==> config.mk <==
export PLATFORM = ihp-sg13g2
export DESIGN_NAME = multicycle_ctrl_flat
export DESIGN_NICKNAME = d
export VERILOG_FILES = /design/src/rtl/mips_ctrl_pkg.sv /design/src/rtl/multicycle_ctrl_if.sv /design/src/rtl/multicycle_ctrl_alu_dec.sv /design/src/rtl/multicycle_ctrl.sv /design/src/flat_wrapper.sv
export SDC_FILE = /design/constraint.sdc
export NUM_CORES = 1
export LEC_CHECK = 0
export BUFFER_PORTS_ARGS = -buffer_cell sg13g2_buf_2
export CELL_PAD_IN_SITES_DETAIL_PLACEMENT = 1
export CELL_PAD_IN_SITES_GLOBAL_PLACEMENT = 1
export CORE_UTILIZATION = 41
export DETAILED_ROUTE_END_ITERATION = 10
export PLACE_DENSITY = 0.93
export SLEW_MARGIN = 25
export SYNTH_ARGS = -nofsm -noshare
export SYNTH_HDL_FRONTEND = slang
export SYNTH_SLANG_ARGS = --single-unit
==> constraint.sdc <==
create_clock -name clk -period 1.8 [get_ports clk]
set_input_delay 0.09 -clock clk [delete_from_list [all_inputs] [get_ports clk]]
set_output_delay 0.09 -clock clk [all_outputs]
set_load 0.03 [all_outputs]
==> src/rtl/mips_ctrl_pkg.sv <==
// rtl/mips_ctrl_pkg.sv - shared encodings for the multicycle MIPS control sequencer
package mips_ctrl_pkg;

  typedef enum logic [3:0] {
    ST_FETCH    = 4'd0,
    ST_DECODE   = 4'd1,
    ST_EXEC_R   = 4'd2,
    ST_WB_R     = 4'd3,
    ST_EXEC_I   = 4'd4,
    ST_WB_I     = 4'd5,
    ST_MEM_ADDR = 4'd6,
    ST_MEM_RD   = 4'd7,
    ST_WB_MEM   = 4'd8,
    ST_MEM_WR   = 4'd9,
    ST_BRANCH   = 4'd10,
    ST_JUMP     = 4'd11,
    ST_JREG     = 4'd12,
    ST_ILLEGAL  = 4'd13,
    ST_TRAP     = 4'd14
  } state_e;

  localparam logic [5:0] OP_RTYPE = 6'b000000;
  localparam logic [5:0] OP_J     = 6'b000010;
  localparam logic [5:0] OP_JAL   = 6'b000011;
  localparam logic [5:0] OP_BEQ   = 6'b000100;
  localparam logic [5:0] OP_ADDI  = 6'b001000;
  localparam logic [5:0] OP_ANDI  = 6'b001100;
  localparam logic [5:0] OP_ORI   = 6'b001101;
  localparam logic [5:0] OP_XORI  = 6'b001110;
  localparam logic [5:0] OP_LW    = 6'b100011;
  localparam logic [5:0] OP_SW    = 6'b101011;

  localparam logic [5:0] FN_JR    = 6'b001000;
  localparam logic [5:0] FN_JALR  = 6'b001001;
  localparam logic [5:0] FN_ADD   = 6'b100000;
  localparam logic [5:0] FN_ADDU  = 6'b100001;
  localparam logic [5:0] FN_SUB   = 6'b100010;
  localparam logic [5:0] FN_SUBU  = 6'b100011;
  localparam logic [5:0] FN_AND   = 6'b100100;
  localparam logic [5:0] FN_OR    = 6'b100101;
  localparam logic [5:0] FN_XOR   = 6'b100110;
  localparam logic [5:0] FN_NOR   = 6'b100111;

  localparam logic [3:0] ALU_NOR = 4'd0;
  localparam logic [3:0] ALU_ADD = 4'd1;
  localparam logic [3:0] ALU_SUB = 4'd2;
  localparam logic [3:0] ALU_AND = 4'd3;
  localparam logic [3:0] ALU_OR  = 4'd4;
  localparam logic [3:0] ALU_XOR = 4'd5;

  localparam logic [1:0] PC_SRC_BRANCH = 2'b00;
  localparam logic [1:0] PC_SRC_JUMP   = 2'b01;
  localparam logic [1:0] PC_SRC_RS     = 2'b10;
  localparam logic [1:0] PC_SRC_INC    = 2'b11;

  localparam logic [1:0] REG_DST_RT  = 2'd0;
  localparam logic [1:0] REG_DST_RD  = 2'd1;
  localparam logic [1:0] REG_DST_R31 = 2'd2;

  localparam logic [1:0] MEM_TO_REG_ALU = 2'd0;
  localparam logic [1:0] MEM_TO_REG_MDR = 2'd1;
  localparam logic [1:0] MEM_TO_REG_PC  = 2'd2;

  localparam logic       ORIG_A_PC = 1'b0;
  localparam logic       ORIG_A_RS = 1'b1;

  localparam logic [1:0] ORIG_B_RT  = 2'd0;
  localparam logic [1:0] ORIG_B_ONE = 2'd1;
  localparam logic [1:0] ORIG_B_IMM = 2'd2;

  // JR/JALR are R-type encodings that bypass the ALU and go straight to the PC
  function automatic logic is_jreg(input logic [5:0] opcode, input logic [5:0] funct);
    return (opcode == OP_RTYPE) && ((funct == FN_JR) || (funct == FN_JALR));
  endfunction

endpackage

==> src/rtl/multicycle_ctrl_if.sv <==
// rtl/multicycle_ctrl_if.sv - IR fields, memory handshake and datapath strobes
interface multicycle_ctrl_if;
  logic [5:0] opcode;
  logic [5:0] funct;
  logic       zero;
  logic       mem_ready;
  logic       pc_write;
  logic [1:0] pc_src;
  logic       ir_write;
  logic       i_or_d;
  logic       mem_read;
  logic       write_enable_mem;
  logic [1:0] reg_dst;
  logic [1:0] mem_to_reg;
  logic       write_enable_reg;
  logic [3:0] opALU;
  logic       origALU_a;
  logic [1:0] origALU_b;

  // controller side
  modport master (
    input  opcode, funct, zero, mem_ready,
    output pc_write, pc_src, ir_write, i_or_d, mem_read, write_enable_mem,
           reg_dst, mem_to_reg, write_enable_reg, opALU, origALU_a, origALU_b
  );

  // datapath side
  modport slave (
    output opcode, funct, zero, mem_ready,
    input  pc_write, pc_src, ir_write, i_or_d, mem_read, write_enable_mem,
           reg_dst, mem_to_reg, write_enable_reg, opALU, origALU_a, origALU_b
  );
endinterface

==> src/rtl/multicycle_ctrl_alu_dec.sv <==
// rtl/multicycle_ctrl_alu_dec.sv - funct/opcode to ALU operation decode
module multicycle_ctrl_alu_dec
  import mips_ctrl_pkg::*;
(
  input  logic [5:0] opcode,
  input  logic [5:0] funct,
  output logic [3:0] alu_op,
  output logic       valid
);

  // R-type decodes funct, immediate ops decode opcode; unknown codes fall back to ADD
  always_comb begin
    alu_op = ALU_ADD;
    valid  = 1'b1;
    if (opcode == OP_RTYPE) begin
      case (funct)
        FN_ADD, FN_ADDU: alu_op = ALU_ADD;
        FN_SUB, FN_SUBU: alu_op = ALU_SUB;
        FN_AND:          alu_op = ALU_AND;
        FN_OR:           alu_op = ALU_OR;
        FN_XOR:          alu_op = ALU_XOR;
        FN_NOR:          alu_op = ALU_NOR;
        default:         valid  = 1'b0;
      endcase
    end else begin
      case (opcode)
        OP_ADDI: alu_op = ALU_ADD;
        OP_ANDI: alu_op = ALU_AND;
        OP_ORI:  alu_op = ALU_OR;
        OP_XORI: alu_op = ALU_XOR;
        default: valid  = 1'b0;
      endcase
    end
  end

endmodule

==> src/rtl/multicycle_ctrl.sv <==
// rtl/multicycle_ctrl.sv - multicycle MIPS sequencer (option: MULTICYCLE_CTRL_ILLEGAL_TRAP_EN)
module multicycle_ctrl
  import mips_ctrl_pkg::*;
#(
  parameter int RETIRE_W = 32
) (
  input  logic                clk,
  input  logic                reset,
  multicycle_ctrl_if.master   bus,
  output logic [3:0]          state,
  output logic [RETIRE_W-1:0] retire_count
`ifdef MULTICYCLE_CTRL_ILLEGAL_TRAP_EN
  ,
  output logic                illegal_instr
`endif
);

  state_e              state_q, state_d;
  logic [RETIRE_W-1:0] retire_q, retire_d;
  logic                retire;

  logic       pc_write, ir_write, i_or_d, mem_read, we_mem, we_reg, orig_a;
  logic [1:0] pc_src, reg_dst, mem_to_reg, orig_b;
  logic [3:0] alu_op;

  logic [3:0] dec_op;
  logic       dec_valid;

  multicycle_ctrl_alu_dec u_alu_dec (
    .opcode (bus.opcode),
    .funct  (bus.funct),
    .alu_op (dec_op),
    .valid  (dec_valid)
  );

  // state and retired-instruction counter; reset aborts any instruction in flight
  always_ff @(posedge clk or posedge reset) begin
    if (reset) begin
      state_q  <= ST_FETCH;
      retire_q <= '0;
    end else begin
      state_q  <= state_d;
      retire_q <= retire_d;
    end
  end

  // next state, retire decision and all datapath strobes
  always_comb begin
    state_d    = ST_FETCH;
    retire     = 1'b0;
    pc_write   = 1'b0;
    pc_src     = PC_SRC_INC;
    ir_write   = 1'b0;
    i_or_d     = 1'b0;
    mem_read   = 1'b0;
    we_mem     = 1'b0;
    we_reg     = 1'b0;
    reg_dst    = REG_DST_RT;
    mem_to_reg = MEM_TO_REG_ALU;
    alu_op     = ALU_ADD;
    orig_a     = ORIG_A_PC;
    orig_b     = ORIG_B_RT;

    case (state_q)
      ST_FETCH: begin
        mem_read = 1'b1;
        state_d  = ST_FETCH;
        if (bus.mem_ready) begin
          ir_write = 1'b1;
          pc_write = 1'b1;
          orig_b   = ORIG_B_ONE;
          state_d  = ST_DECODE;
        end
      end
      ST_DECODE: begin
        // speculatively compute the branch target into ALUOut
        orig_b = ORIG_B_IMM;
        if (is_jreg(bus.opcode, bus.funct)) state_d = ST_JREG;
        else begin
          case (bus.opcode)
            OP_RTYPE:                          state_d = ST_EXEC_R;
            OP_ADDI, OP_ANDI, OP_ORI, OP_XORI: state_d = ST_EXEC_I;
            OP_LW, OP_SW:                      state_d = ST_MEM_ADDR;
            OP_BEQ:                            state_d = ST_BRANCH;
            OP_J, OP_JAL:                      state_d = ST_JUMP;
            default:                           state_d = ST_ILLEGAL;
          endcase
        end
      end
      ST_EXEC_R: begin
        orig_a  = ORIG_A_RS;
        alu_op  = dec_op;
        // an unknown funct is dropped without writing or retiring
        state_d = dec_valid ? ST_WB_R : ST_FETCH;
      end
      ST_WB_R: begin
        we_reg  = 1'b1;
        reg_dst = REG_DST_RD;
        retire  = 1'b1;
      end
      ST_EXEC_I: begin
        orig_a  = ORIG_A_RS;
        orig_b  = ORIG_B_IMM;
        alu_op  = dec_op;
        state_d = ST_WB_I;
      end
      ST_WB_I: begin
        we_reg = 1'b1;
        retire = 1'b1;
      end
      ST_MEM_ADDR: begin
        orig_a  = ORIG_A_RS;
        orig_b  = ORIG_B_IMM;
        state_d = (bus.opcode == OP_SW) ? ST_MEM_WR : ST_MEM_RD;
      end
      ST_MEM_RD: begin
        mem_read = 1'b1;
        i_or_d   = 1'b1;
        state_d  = bus.mem_ready ? ST_WB_MEM : ST_MEM_RD;
      end
      ST_WB_MEM: begin
        we_reg     = 1'b1;
        mem_to_reg = MEM_TO_REG_MDR;
        retire     = 1'b1;
      end
      ST_MEM_WR: begin
        we_mem  = 1'b1;
        i_or_d  = 1'b1;
        retire  = bus.mem_ready;
        state_d = bus.mem_ready ? ST_FETCH : ST_MEM_WR;
      end
      ST_BRANCH: begin
        orig_a   = ORIG_A_RS;
        alu_op   = ALU_SUB;
        pc_src   = PC_SRC_BRANCH;
        pc_write = bus.zero;
        retire   = 1'b1;
      end
      ST_JUMP: begin
        pc_write = 1'b1;
        pc_src   = PC_SRC_JUMP;
        retire   = 1'b1;
        // PC already holds PC+1, which is the link value
        if (bus.opcode == OP_JAL) begin
          we_reg     = 1'b1;
          reg_dst    = REG_DST_R31;
          mem_to_reg = MEM_TO_REG_PC;
        end
      end
      ST_JREG: begin
        pc_write = 1'b1;
        pc_src   = PC_SRC_RS;
        retire   = 1'b1;
        if (bus.funct == FN_JALR) begin
          we_reg     = 1'b1;
          reg_dst    = REG_DST_RD;
          mem_to_reg = MEM_TO_REG_PC;
        end
      end
`ifdef MULTICYCLE_CTRL_ILLEGAL_TRAP_EN
      ST_ILLEGAL: state_d = ST_TRAP;
      ST_TRAP:    state_d = ST_TRAP;
`else
      ST_ILLEGAL: retire = 1'b1;
`endif
      default: state_d = ST_FETCH;
    endcase

    retire_d = retire ? retire_q + RETIRE_W'(1) : retire_q;
  end

  assign bus.pc_write         = pc_write;
  assign bus.pc_src           = pc_src;
  assign bus.ir_write         = ir_write;
  assign bus.i_or_d           = i_or_d;
  assign bus.mem_read         = mem_read;
  assign bus.write_enable_mem = we_mem;
  assign bus.reg_dst          = reg_dst;
  assign bus.mem_to_reg       = mem_to_reg;
  assign bus.write_enable_reg = we_reg;
  assign bus.opALU            = alu_op;
  assign bus.origALU_a        = orig_a;
  assign bus.origALU_b        = orig_b;

  assign state        = state_q;
  assign retire_count = retire_q;
`ifdef MULTICYCLE_CTRL_ILLEGAL_TRAP_EN
  assign illegal_instr = (state_q == ST_TRAP);
`endif

endmodule

==> src/flat_wrapper.sv <==
// flat-port wrapper written by rule: the top's interface ports become plain ports
module multicycle_ctrl_flat import mips_ctrl_pkg::*;
#(
  parameter int RETIRE_W = 32
)
  (clk, reset, state, retire_count, bus_opcode, bus_funct, bus_zero, bus_mem_ready, bus_pc_write, bus_pc_src, bus_ir_write, bus_i_or_d, bus_mem_read, bus_write_enable_mem, bus_reg_dst, bus_mem_to_reg, bus_write_enable_reg, bus_opALU, bus_origALU_a, bus_origALU_b);
  multicycle_ctrl_if bus_i ();
  input  logic clk;
  input  logic reset;
  output logic [3:0] state;
  output logic [RETIRE_W-1:0] retire_count;
  input wire logic [$bits(bus_i.opcode)-1:0] bus_opcode;
  input wire logic [$bits(bus_i.funct)-1:0] bus_funct;
  input wire logic [$bits(bus_i.zero)-1:0] bus_zero;
  input wire logic [$bits(bus_i.mem_ready)-1:0] bus_mem_ready;
  output wire logic [$bits(bus_i.pc_write)-1:0] bus_pc_write;
  output wire logic [$bits(bus_i.pc_src)-1:0] bus_pc_src;
  output wire logic [$bits(bus_i.ir_write)-1:0] bus_ir_write;
  output wire logic [$bits(bus_i.i_or_d)-1:0] bus_i_or_d;
  output wire logic [$bits(bus_i.mem_read)-1:0] bus_mem_read;
  output wire logic [$bits(bus_i.write_enable_mem)-1:0] bus_write_enable_mem;
  output wire logic [$bits(bus_i.reg_dst)-1:0] bus_reg_dst;
  output wire logic [$bits(bus_i.mem_to_reg)-1:0] bus_mem_to_reg;
  output wire logic [$bits(bus_i.write_enable_reg)-1:0] bus_write_enable_reg;
  output wire logic [$bits(bus_i.opALU)-1:0] bus_opALU;
  output wire logic [$bits(bus_i.origALU_a)-1:0] bus_origALU_a;
  output wire logic [$bits(bus_i.origALU_b)-1:0] bus_origALU_b;
  assign bus_i.opcode = bus_opcode;
  assign bus_i.funct = bus_funct;
  assign bus_i.zero = bus_zero;
  assign bus_i.mem_ready = bus_mem_ready;
  assign bus_pc_write = bus_i.pc_write;
  assign bus_pc_src = bus_i.pc_src;
  assign bus_ir_write = bus_i.ir_write;
  assign bus_i_or_d = bus_i.i_or_d;
  assign bus_mem_read = bus_i.mem_read;
  assign bus_write_enable_mem = bus_i.write_enable_mem;
  assign bus_reg_dst = bus_i.reg_dst;
  assign bus_mem_to_reg = bus_i.mem_to_reg;
  assign bus_write_enable_reg = bus_i.write_enable_reg;
  assign bus_opALU = bus_i.opALU;
  assign bus_origALU_a = bus_i.origALU_a;
  assign bus_origALU_b = bus_i.origALU_b;
  multicycle_ctrl #(.RETIRE_W(RETIRE_W)) u_core (.clk(clk), .reset(reset), .bus(bus_i), .state(state), .retire_count(retire_count));
endmodule
* After elaboration in Yosys (flattened, before gate mapping)
Cells that the tools add are included. Widths: inputs -> output; s select.
Storage, ports and cells: register bits 36, bits of input ports 16, word-level logic and storage cells 86, output and inout port bits 55
Operators by class: reductions and logical operators 17, add/sub/neg operators 1, equality and inequality tests 32, multiplexer cells 34
Operator list (count):
- $eq 6x6->1 const B | 10
- $eq 6x4->1 const B | 6
- $add 32x1->32 const B | 1
- $pmux 4 s7 | 1
- $eq 4x4->1 const B | 6
- $mux 4 | 5
- $pmux 4 s5 | 1
- $pmux 2 s3 | 3
- $eq 4x3->1 const B | 4
- $pmux 3 s5 | 1
- $mux 1 | 14
- $reduce_or 2->1 | 7
- $eq 6x2->1 const B | 2
- $pmux 3 s3 | 1
- $eq 4x2->1 const B | 2
- $pmux 4 s2 | 1
- $reduce_or 4->1 | 2
- $reduce_or 8->1 | 1
- $reduce_or 7->1 | 1
- $eq 6x3->1 const B | 1
- $logic_not 6->1 | 1
- $mux 2 | 3
- $pmux 1 s3 | 2
- $reduce_or 3->1 | 2
- other kinds (6) | 6

* Depth between registers and ports, before layout
Gate-level depths: netlist of the first run.
word-level depth 6, gate-level depth with buffers 7, mapped depth without buffers 5

* Modules after synthesis
Synthesis of the first run repeated with hierarchy kept, for this count alone.
Unflattened totals: cells, all modules 272, area, all modules 4160.3 µm²
By module, submodules not included:
- multicycle_ctrl | sequential area each 1763.6 µm², cells each 245, times used 1, area each 3882.7 µm²
- multicycle_ctrl_alu_dec | sequential area each 0.0 µm², cells each 27, times used 1, area each 277.6 µm²

* Worst setup path after synthesis of the first run
Ideal clock, no wire load.
path kind reg-to-reg, from reg u_core.state_q[0] (netlist: u_core.state[0]), to reg u_core.retire_q[17] (netlist: u_core.retire_count[17]), setup slack 0.397 ns, data required time 1.674 ns, buffers on the path 1, library setup time 0.126 ns, data arrival time 1.277 ns, cell stages (with the launch flop) 7, clock period less this slack 1.403 ns, cell sequence dfrbpq_1 or2_1 nand3_1 nor4_2 buf_8 nand3_1 xnor2_1
On the way: word-level cells in the longest chain between the ends 3, elaborated cells between the ends (all ways) 10, classes of those cells eq/ne (8); mux (1); reduce/logical (1)
RTL lines:
- start: declaration | line multicycle_ctrl.sv:18 | state_e state_q, state_d;
- start signal: assignment | line multicycle_ctrl.sv:42 | state_q <= state_d;
- $eq 4x4->1, or another cell as far along | line multicycle_ctrl.sv:64 | case (state_q)
- $reduce_or 7->1 (no line)
- $pmux 1 s2 (*) | line multicycle_ctrl.sv:64
- end signal: assignment | line multicycle_ctrl.sv:43 | retire_q <= retire_d;
- end: declaration | line multicycle_ctrl.sv:19 | logic [RETIRE_W-1:0] retire_q, retire_d;
Mark *: on every way between the ends. The rest lies on a longest branch, timed or not. A chain may end at the register's enable or synchronous reset.

* Worst setup path after layout of the first run
from reg u_core.state_q[3] (netlist: u_core.state[3]), to out bus_opALU[1]
On the way: word-level cells in the longest chain between the ends 3, elaborated cells between the ends (all ways) 5, classes of those cells eq/ne (3); mux (1); reduce/logical (1)
RTL lines:
- $eq 4x2->1 or $eq 4x3->1 (tied branches) | line multicycle_ctrl.sv:64
- $reduce_or 2->1 (no line)
- $pmux 4 s2 (*) | line multicycle_ctrl.sv:64
- end: declaration | line flat_wrapper.sv:25 | output wire logic [$bits(bus_i.opALU)-1:0] bus_opALU;
Marks and branches as above.

==> flow_summary.toml, run 1 <==
[status]
status = "complete, no violations"

[grt]
grt_max_degree = 9
antenna_found_initial = 0
grt_pass1_vias = 2091
grtUsageTotal = 0.0738
grt_overflow = 0
grt_pass1_wl_um = 14300

[synth]
synth.area.top_cells = "dfrbpq_1 (46%), xnor2_1 (10%), nand3_1 (4.3%)"
yosysTopAreaCell = "dfrbpq_1"
netlist_area_um2 = 3830
synth.most_common_cell = "dfrbpq_1"
syn_inst = 237
ys_seq_area_frac = 0.461
avgSynthCellArea_um2 = 16.2
synthTopCellsByCount = "dfrbpq_1 (36), xnor2_1 (27), nor2_1 (20), nand2_1 (18), nand3_1 (18)"
synth_top_flop_cell = "dfrbpq_1"
yosysWarnings = 1
synth_top_area_share = 0.461
synth_fp_nets = 253
synth-seq-cells = 36
ys_types = 29

[sta]
fmax_mhz = 675
hold_viol_final = 0
slew_headroom = 0.864
hold_ws_ns = 0.127
setup_ws_ns = 0.319
skew_ns = 0.00528
slew_viol_final = 0
tightest_slew_ns = 0.342
period_share = 0.823
drv_fanout = 0
finalSetupTns_ns = 0
setup_viol = 0
timing.final.crit_period_ns = 1.48
rsz0062_at_grt = "no"

[clock_tree]
cts_sinks = 36
cts_hold_buf = 0
clockBufferDepth = 2
root_buffer = "buf_4"
clk_latency_ns = 0.22
cts_buffers = 9
cts_setup_buffers = 0
cts_resized = 0
h-tree-depth = 3
clk_pin_slew_ns = 0.04
cts_tree = "built"

[layout]
final_util = 0.510
antennaDiodeCount = 0
finalInstanceArea_um2 = 4620
fillCellCount = 657
drive_gt1_frac = 0.247
nets = 338
area_growth_pct = 20.8

[floorplanning]
initial_core_util = 0.422
row_count = 25
io_pins = 71
die-height_um = 132
die_area_um2 = 17300
die_w_um = 132
coreArea_um2 = 9070
tap-cell-count = 0

[worst_setup_path]
worstSetupStartpointType = "flip-flop"
arrival_ns = 1.39
critPathRequiredTime_ns = 1.71
crit_fanout = 7
critPathCaptureType = "primary output"
worst-setup-path-type = "reg2out"

[place]
gp_congestion = 0.563
dpl_worst_slack_ns = 0.363
portBuffers = 69
hpwl_um = 7250
placedInstanceArea_um2 = 4470

[pwr]
irDropWorstVdd_mv = 5.38
leakagePower_nw = 263
p_int_w = 0.00170
switching_power_w = 0.000777
clkPwrFrac = 0.150
power_frac_seq = 0.519
combPwrFrac = 0.331
swShare = 0.314
powerDensity_nw_per_um2 = 534

[routing]
drtIter0Drc = 201
dr.pass1.iters = 5
routed_wl_um = 8860
via_count = 1915
via_per_inst = 5.91
dr_wl_metal3_um = 3660
metal4WireLength_um = 61
wire_per_inst_um = 27.3
drtAntennaViolNets = 0
drc = 0
metal2_length_um = 5140

[flow_run]
cap_viol_max_count = 0

[hold_path]
hold_class = "in2async"
## path summary, 6_finish.rpt
path	startpoint	cells past startpoint	slack [ns]	to
worst max-delay path	u_core.state[3]	7	0.32	bus_opALU[1]
worst min-delay path	reset	2	0.13	u_core.retire_count[21]
worst max register to register	u_core.state[2]	6	0.36	u_core.retire_count[23]
worst min register to register	u_core.retire_count[31]	1	0.28	u_core.retire_count[31]
max in group asynchronous	reset	4	1.15	u_core.retire_count[7]
min in group clk	bus_opcode[4]	4	0.16	u_core.state[1]
## cells by family after synthesis
kind of cell    synth area share
flops                      0.461
other cells              0.00190
compound gates            0.0497
buf+inv                   0.0303
mux                       0.0142
simple gates               0.314
xor+xnor                   0.129
## per-stage QoR
stage | instances | power, W
floorplan | 237 | 0.00182
global placement | 311 | 0.00209
detailed placement | 311 | 0.00212
CTS | 324 | 0.00249
global route | 324 | 0.00261
finish | 324 | 0.00247
## worst max-delay path, stage by stage (launching register included)
cell and delay [ns]:
dfrbpq_1 0.24, buf_1 0.16, buf_1 0.18, nor2b_1 0.16, nand2_1 0.13, nor2_1 0.10, or2_1 0.09, buf_2 0.11
## state kept, by name, summed over array words and instances, names as in the netlist
| signal | flops |
|---|---|
| u_core.retire_count | 32 |
| u_core.state | 4 |
## layout make-up
type / count / area [um2] / area share
tie cells: 1 / 7.26 / 0.00157
clock buffers: 9 / 131 / 0.0282
flip-flops and latches: 36 / 1760 / 0.381
repair buffers: 83 / 728 / 0.157
clock inverters: 4 / 21.8 / 0.00471
inverters: 6 / 32.7 / 0.00706
multi-input cells: 185 / 1940 / 0.420
## power groups by stage
stage          Sequential (W)  Clock, W  Combinational [W]
3_3_place_gp          0.00129         0           0.000799
5_1_grt               0.00130  0.000413           0.000898
2_1_floorplan         0.00136         0           0.000459
3_5_place_dp          0.00130         0           0.000822
4_1_cts               0.00128  0.000378           0.000828
6_report              0.00128  0.000372           0.000818
## placed cells by master (no fill, tap or decap), drive strengths merged, types with 2 or more instances in the layout
cell type / count
nor2b: 7
nand2: 18
a21oi: 7
xnor2: 27
o21ai: 6
dfrbpq: 36
and4: 4
nand4: 13
inv: 10
and2: 7
nand3: 18
nor2: 20
mux2: 3
a22oi: 3
a21o: 2
buf: 92
xor2: 7
or2: 5
nand2b: 10
nor4: 3
and3: 8
nor3: 15
## per-layer routing
metal   part of all wire  GRT usage
Metal5                 0          0
Metal4            0.0069   0.000272
Metal3              0.41     0.0990
Metal2              0.58      0.211
No activity file was read; power rests on OpenSTA's default activity.
==> inputs of run 2 (changes only) <==
clock period = 1.5 ns   (was 1.8 ns; I/O delays follow)
==> run 2 against run 1 <==
Against the previous run: sequential cell count unchanged; final cell count up 3.4%; die area unchanged; non-clock buffer count up 11; combinational power up 25%.
==> flow_summary.toml, run 2 (synthesis results as in run 1) <==
[layout]
final_common_cell = "buf_2"
layout_common_cells = "buf_2 (72), dfrbpq_1 (34), xnor2_1 (27)"
drive_gt1_frac = 0.266
nets = 349
antennaDiodeCount = 0
fin_cells = 335
largest_register_ffs = 32
final_util = 0.524
area_growth_pct = 24.1

[place]
portBuffers = 69
gp_congestion = 0.549
hpwl_um = 7320
dp_cells = 319

[grt]
grt_max_degree = 9
grt_pass1_vias = 2099
grt_pass1_wl_um = 14200
antenna_found_initial = 0
grt_overflow = 0
grtUsageTotal = 0.0741

[worst_setup_path]
critPathRequiredTime_ns = 1.61
worst-setup-path-type = "reg2reg"
worstSetupStartpointType = "flip-flop"
arrival_ns = 1.46
cp_slowest_cell = "dfrbpq_1"
critPathCaptureType = "flip-flop"
crit_fanout = 6
slowest_delay_ns = 0.23
crit_path_cell_trace = "and3_1, nand4_1, nor4_2, buf_2, buf_8, nand2_1, xnor2_1"

[routing]
via_count = 2000
drtIter0Drc = 114
metal2_length_um = 5260
drc = 0
dr_wl_metal3_um = 3840
metal4WireLength_um = 102
routed_wl_um = 9210
drtAntennaViolNets = 0
dr.pass1.iters = 4
wire_per_inst_um = 27.5
via_per_inst = 5.97

[pwr]
leakagePower_nw = 260
power_w = 0.00303
powerDensity_nw_per_um2 = 637
irDropWorstVdd_mv = 3.99

[flow_run]
cap_viol_max_count = 0

[sta]
slew_viol_final = 0
drv_fanout = 0
slew_headroom = 0.876
period_share = 0.902
skew_ns = 0.00752
finalSetupTns_ns = 0
fmax_mhz = 739
setup_viol = 0
tightest_slew_ns = 0.312
timing.final.crit_period_ns = 1.35
hold_viol_final = 0
rsz0062_at_grt = "no"
hold_ws_ns = 0.150

[floorplanning]
row_count = 25
die_area_um2 = 17300
initial_core_util = 0.422
die_w_um = 132
io_pins = 71
coreArea_um2 = 9070
tap-cell-count = 0
die-height_um = 132

[clock_tree]
clk_pin_slew_ns = 0.04
h-tree-depth = 3
clockBufferDepth = 2
clk_latency_ns = 0.23
cts_sinks = 36
cts_buffers = 9
cts_tree = "built"
cts_hold_buf = 0
root_buffer = "buf_4"

[hold_path]
hold_class = "in2reg"

[status]
status = "complete, no violations"
run 2: cell types whose count changed in the layout (fill, tap and decap cells not counted), sizes merged:
cell  previous run  this run
buf             92       103
run 2: stage by stage:
step	worst slack [ns]	instance area (um2)
CTS	0.00763	4700
global placement	0.161	4550
floorplan	0.0970	3830
global route	0.0101	4750
detailed placement	0.0872	4550
finish	0.146	4750
run 2: worst paths after layout:
path / startpoint / endpoint / slack (ns) / cells after the start
max: u_core.retire_count[3] / u_core.retire_count[16] / 0.15 / 7
max reg2reg: u_core.retire_count[3] / u_core.retire_count[16] / 0.15 / 7
min in group asynchronous: reset / u_core.retire_count[19] / 0.19 / 2
max in group asynchronous: reset / u_core.retire_count[9] / 0.88 / 4
min reg2reg: u_core.retire_count[31] / u_core.retire_count[31] / 0.28 / 1
min: bus_opcode[4] / u_core.state[3] / 0.15 / 3
run 2: critical path: cells and delay by family, from the launching register on:
| kind | cells | cell delay, ns |
|---|---|---|
| simple gates | 4 | 0.61 |
| xor+xnor | 1 | 0.11 |
| flops | 1 | 0.23 |
| buf+inv | 2 | 0.26 |
run 2: metal layers:
metal,vias up,share of wire,track usage
Metal1,1043,-,-
Metal2,929,0.57,0.205
Metal3,28,0.42,0.104
Metal4,0,0.011,0
Metal5,-,0,0
run 2: area by class of cell:
type / instances / area, um2
multi-input cells: 185 / 1950
inverters: 6 / 32.7
repair buffers: 94 / 844
tie cells: 1 / 7.26
fillers: 649 / 4320
clock buffers: 9 / 131
clock inverters: 4 / 21.8
flip-flops and latches: 36 / 1770
run 2: what timing repair did:
action / 4_1_cts / 5_1_grt
endpoints found under the setup margin: 1 / 14
pin swaps: 0 / 2
hold endpoints to repair: 0 / 0
gates cloned: 0 / 0
setup buffers: 0 / 3
resized for setup: 1 / 8
run 2: where the power goes:
part           internal (W)  switching (W)
Sequential          0.00146      0.0000935
Combinational      0.000385       0.000636
Clock              0.000228       0.000225
==> inputs of run 3 (changes only) <==
clock period = 1.46 ns   (was 1.5 ns; I/O delays follow)
==> run 3 against run 2 <==
Against the previous run: clock power increased by 2%; highest routed layer unchanged; count of clock-buffer cells in the layout unchanged; sequential share of layout area increased by 0.25 points; sequential cell count unchanged; critical endpoint is now u_core.retire_count[31]; critical path depth decreased by 2; non-clock buffer count decreased by 3; largest power group unchanged; sequential power increased by 3%.
==> flow_summary.toml, run 3 (synthesis results as in run 1) <==
[routing]
drc = 0
dr_wl_metal3_um = 3710
dr.pass1.iters = 4
via_per_inst = 6.00
routed_wl_um = 9060
drtAntennaViolNets = 0
metal4WireLength_um = 216
drtIter0Drc = 165
wire_per_inst_um = 27.3
via_count = 1991
metal2_length_um = 5130

[place]
dpl_worst_slack_ns = 0.109
gp_congestion = 0.552
hpwl_um = 7120
portBuffers = 69
placedInstanceArea_um2 = 4520

[floorplanning]
tap-cell-count = 0
die_w_um = 132
die-height_um = 132
die_area_um2 = 17300
initial_core_util = 0.422
coreArea_um2 = 9070
row_count = 25
io_pins = 71

[sta]
slew_headroom = 0.866
fmax_mhz = 710
setup_ws_ns = 0.0517
timing.final.crit_period_ns = 1.41
period_share = 0.965
tightest_slew_ns = 0.335
rsz0062_at_grt = "yes"
finalSetupTns_ns = 0
slew_viol_final = 0
hold_viol_final = 0
skew_ns = 0.00645
drv_fanout = 0
setup_viol = 0

[worst_setup_path]
critPathRequiredTime_ns = 1.56
critPathCaptureType = "flip-flop"
worst-setup-path-type = "reg2reg"
worstSetupStartpointType = "flip-flop"
arrival_ns = 1.51
crit_fanout = 8

[hold_path]
hold_class = "in2reg"

[pwr]
leakagePower_nw = 260
power_w = 0.00309
powerDensity_nw_per_um2 = 655
irDropWorstVdd_mv = 3.39

[clock_tree]
cts_tree = "built"
cts_buffers = 9
root_buffer = "buf_4"
h-tree-depth = 3
clockBufferDepth = 2
cts_sinks = 36
clk_pin_slew_ns = 0.04
clk_latency_ns = 0.22

[grt]
grt_pass1_wl_um = 14200
antenna_found_initial = 0
grt_overflow = 0
grt_max_degree = 9
grt_pass1_vias = 2129
grtUsageTotal = 0.0727

[layout]
layout.area.seq_um2 = 1760
drive_gt1_frac = 0.268
largest_register_ffs = 32
finalInstanceArea_um2 = 4710
multiInputGateArea_um2 = 1950
area_growth_pct = 23.0
antennaDiodeCount = 0
final_common_cell = "buf_2"
layout_common_cells = "buf_2 (74), dfrbpq_1 (36), xnor2_1 (27)"
fillCellCount = 646
nets = 346
final_util = 0.519

[status]
status = "complete, no violations"

[flow_run]
cap_viol_max_count = 0
run 3: final cells by class:
type	count	area share
clock buffer	9	0.0277
clock inverter	4	0.00462
inverter	6	0.00732
multi-input combinational	185	0.414
sequential	36	0.374
tie	1	0.00154
timing repair buffer	91	0.170
run 3: critical path, stage by stage (launching register included):
cell and delay [ns]:
dfrbpq_1 0.24, and3_1 0.19, and4_1 0.24, and4_2 0.28
nand4_1 0.21, xnor2_1 0.14
run 3: power by group:
part | switching (W) | internal, W
combinational | 0.000649 | 0.000391
sequential | 0.0000913 | 0.00149
clock | 0.000227 | 0.000234
run 3: path summary, 6_finish.rpt:
path | start | cells after the start | slack (ns) | end
setup / recovery | u_core.retire_count[16] | 5 | 0.05 | u_core.retire_count[31]
hold / removal | bus_opcode[4] | 4 | 0.14 | u_core.state[1]
setup reg to reg | u_core.retire_count[16] | 5 | 0.05 | u_core.retire_count[31]
hold reg to reg | u_core.retire_count[31] | 1 | 0.29 | u_core.retire_count[31]
max in group asynchronous | reset | 4 | 0.90 | u_core.retire_count[25]
min in group asynchronous | reset | 2 | 0.15 | u_core.retire_count[19]
run 3: metal layers:
layer   GRT usage  part of all wire
Metal2      0.202              0.57
Metal3      0.102              0.41
Metal4          0             0.024
Metal5          0                 0
run 3: through the flow:
step,instances,hold slack [ns]
2_1_floorplan,237,0.230
3_3_place_gp,318,0.270
3_5_place_dp,318,0.282
4_1_cts,332,0.129
5_1_grt,332,0.137
6_report,332,0.141
run 3: repair_timing:
action                     4_1_cts  5_1_grt
setup buffers                    1        0
hold buffers                     0        0
resized for setup                1        9
setup endpoints to repair        2       16
pin swaps                        1        1
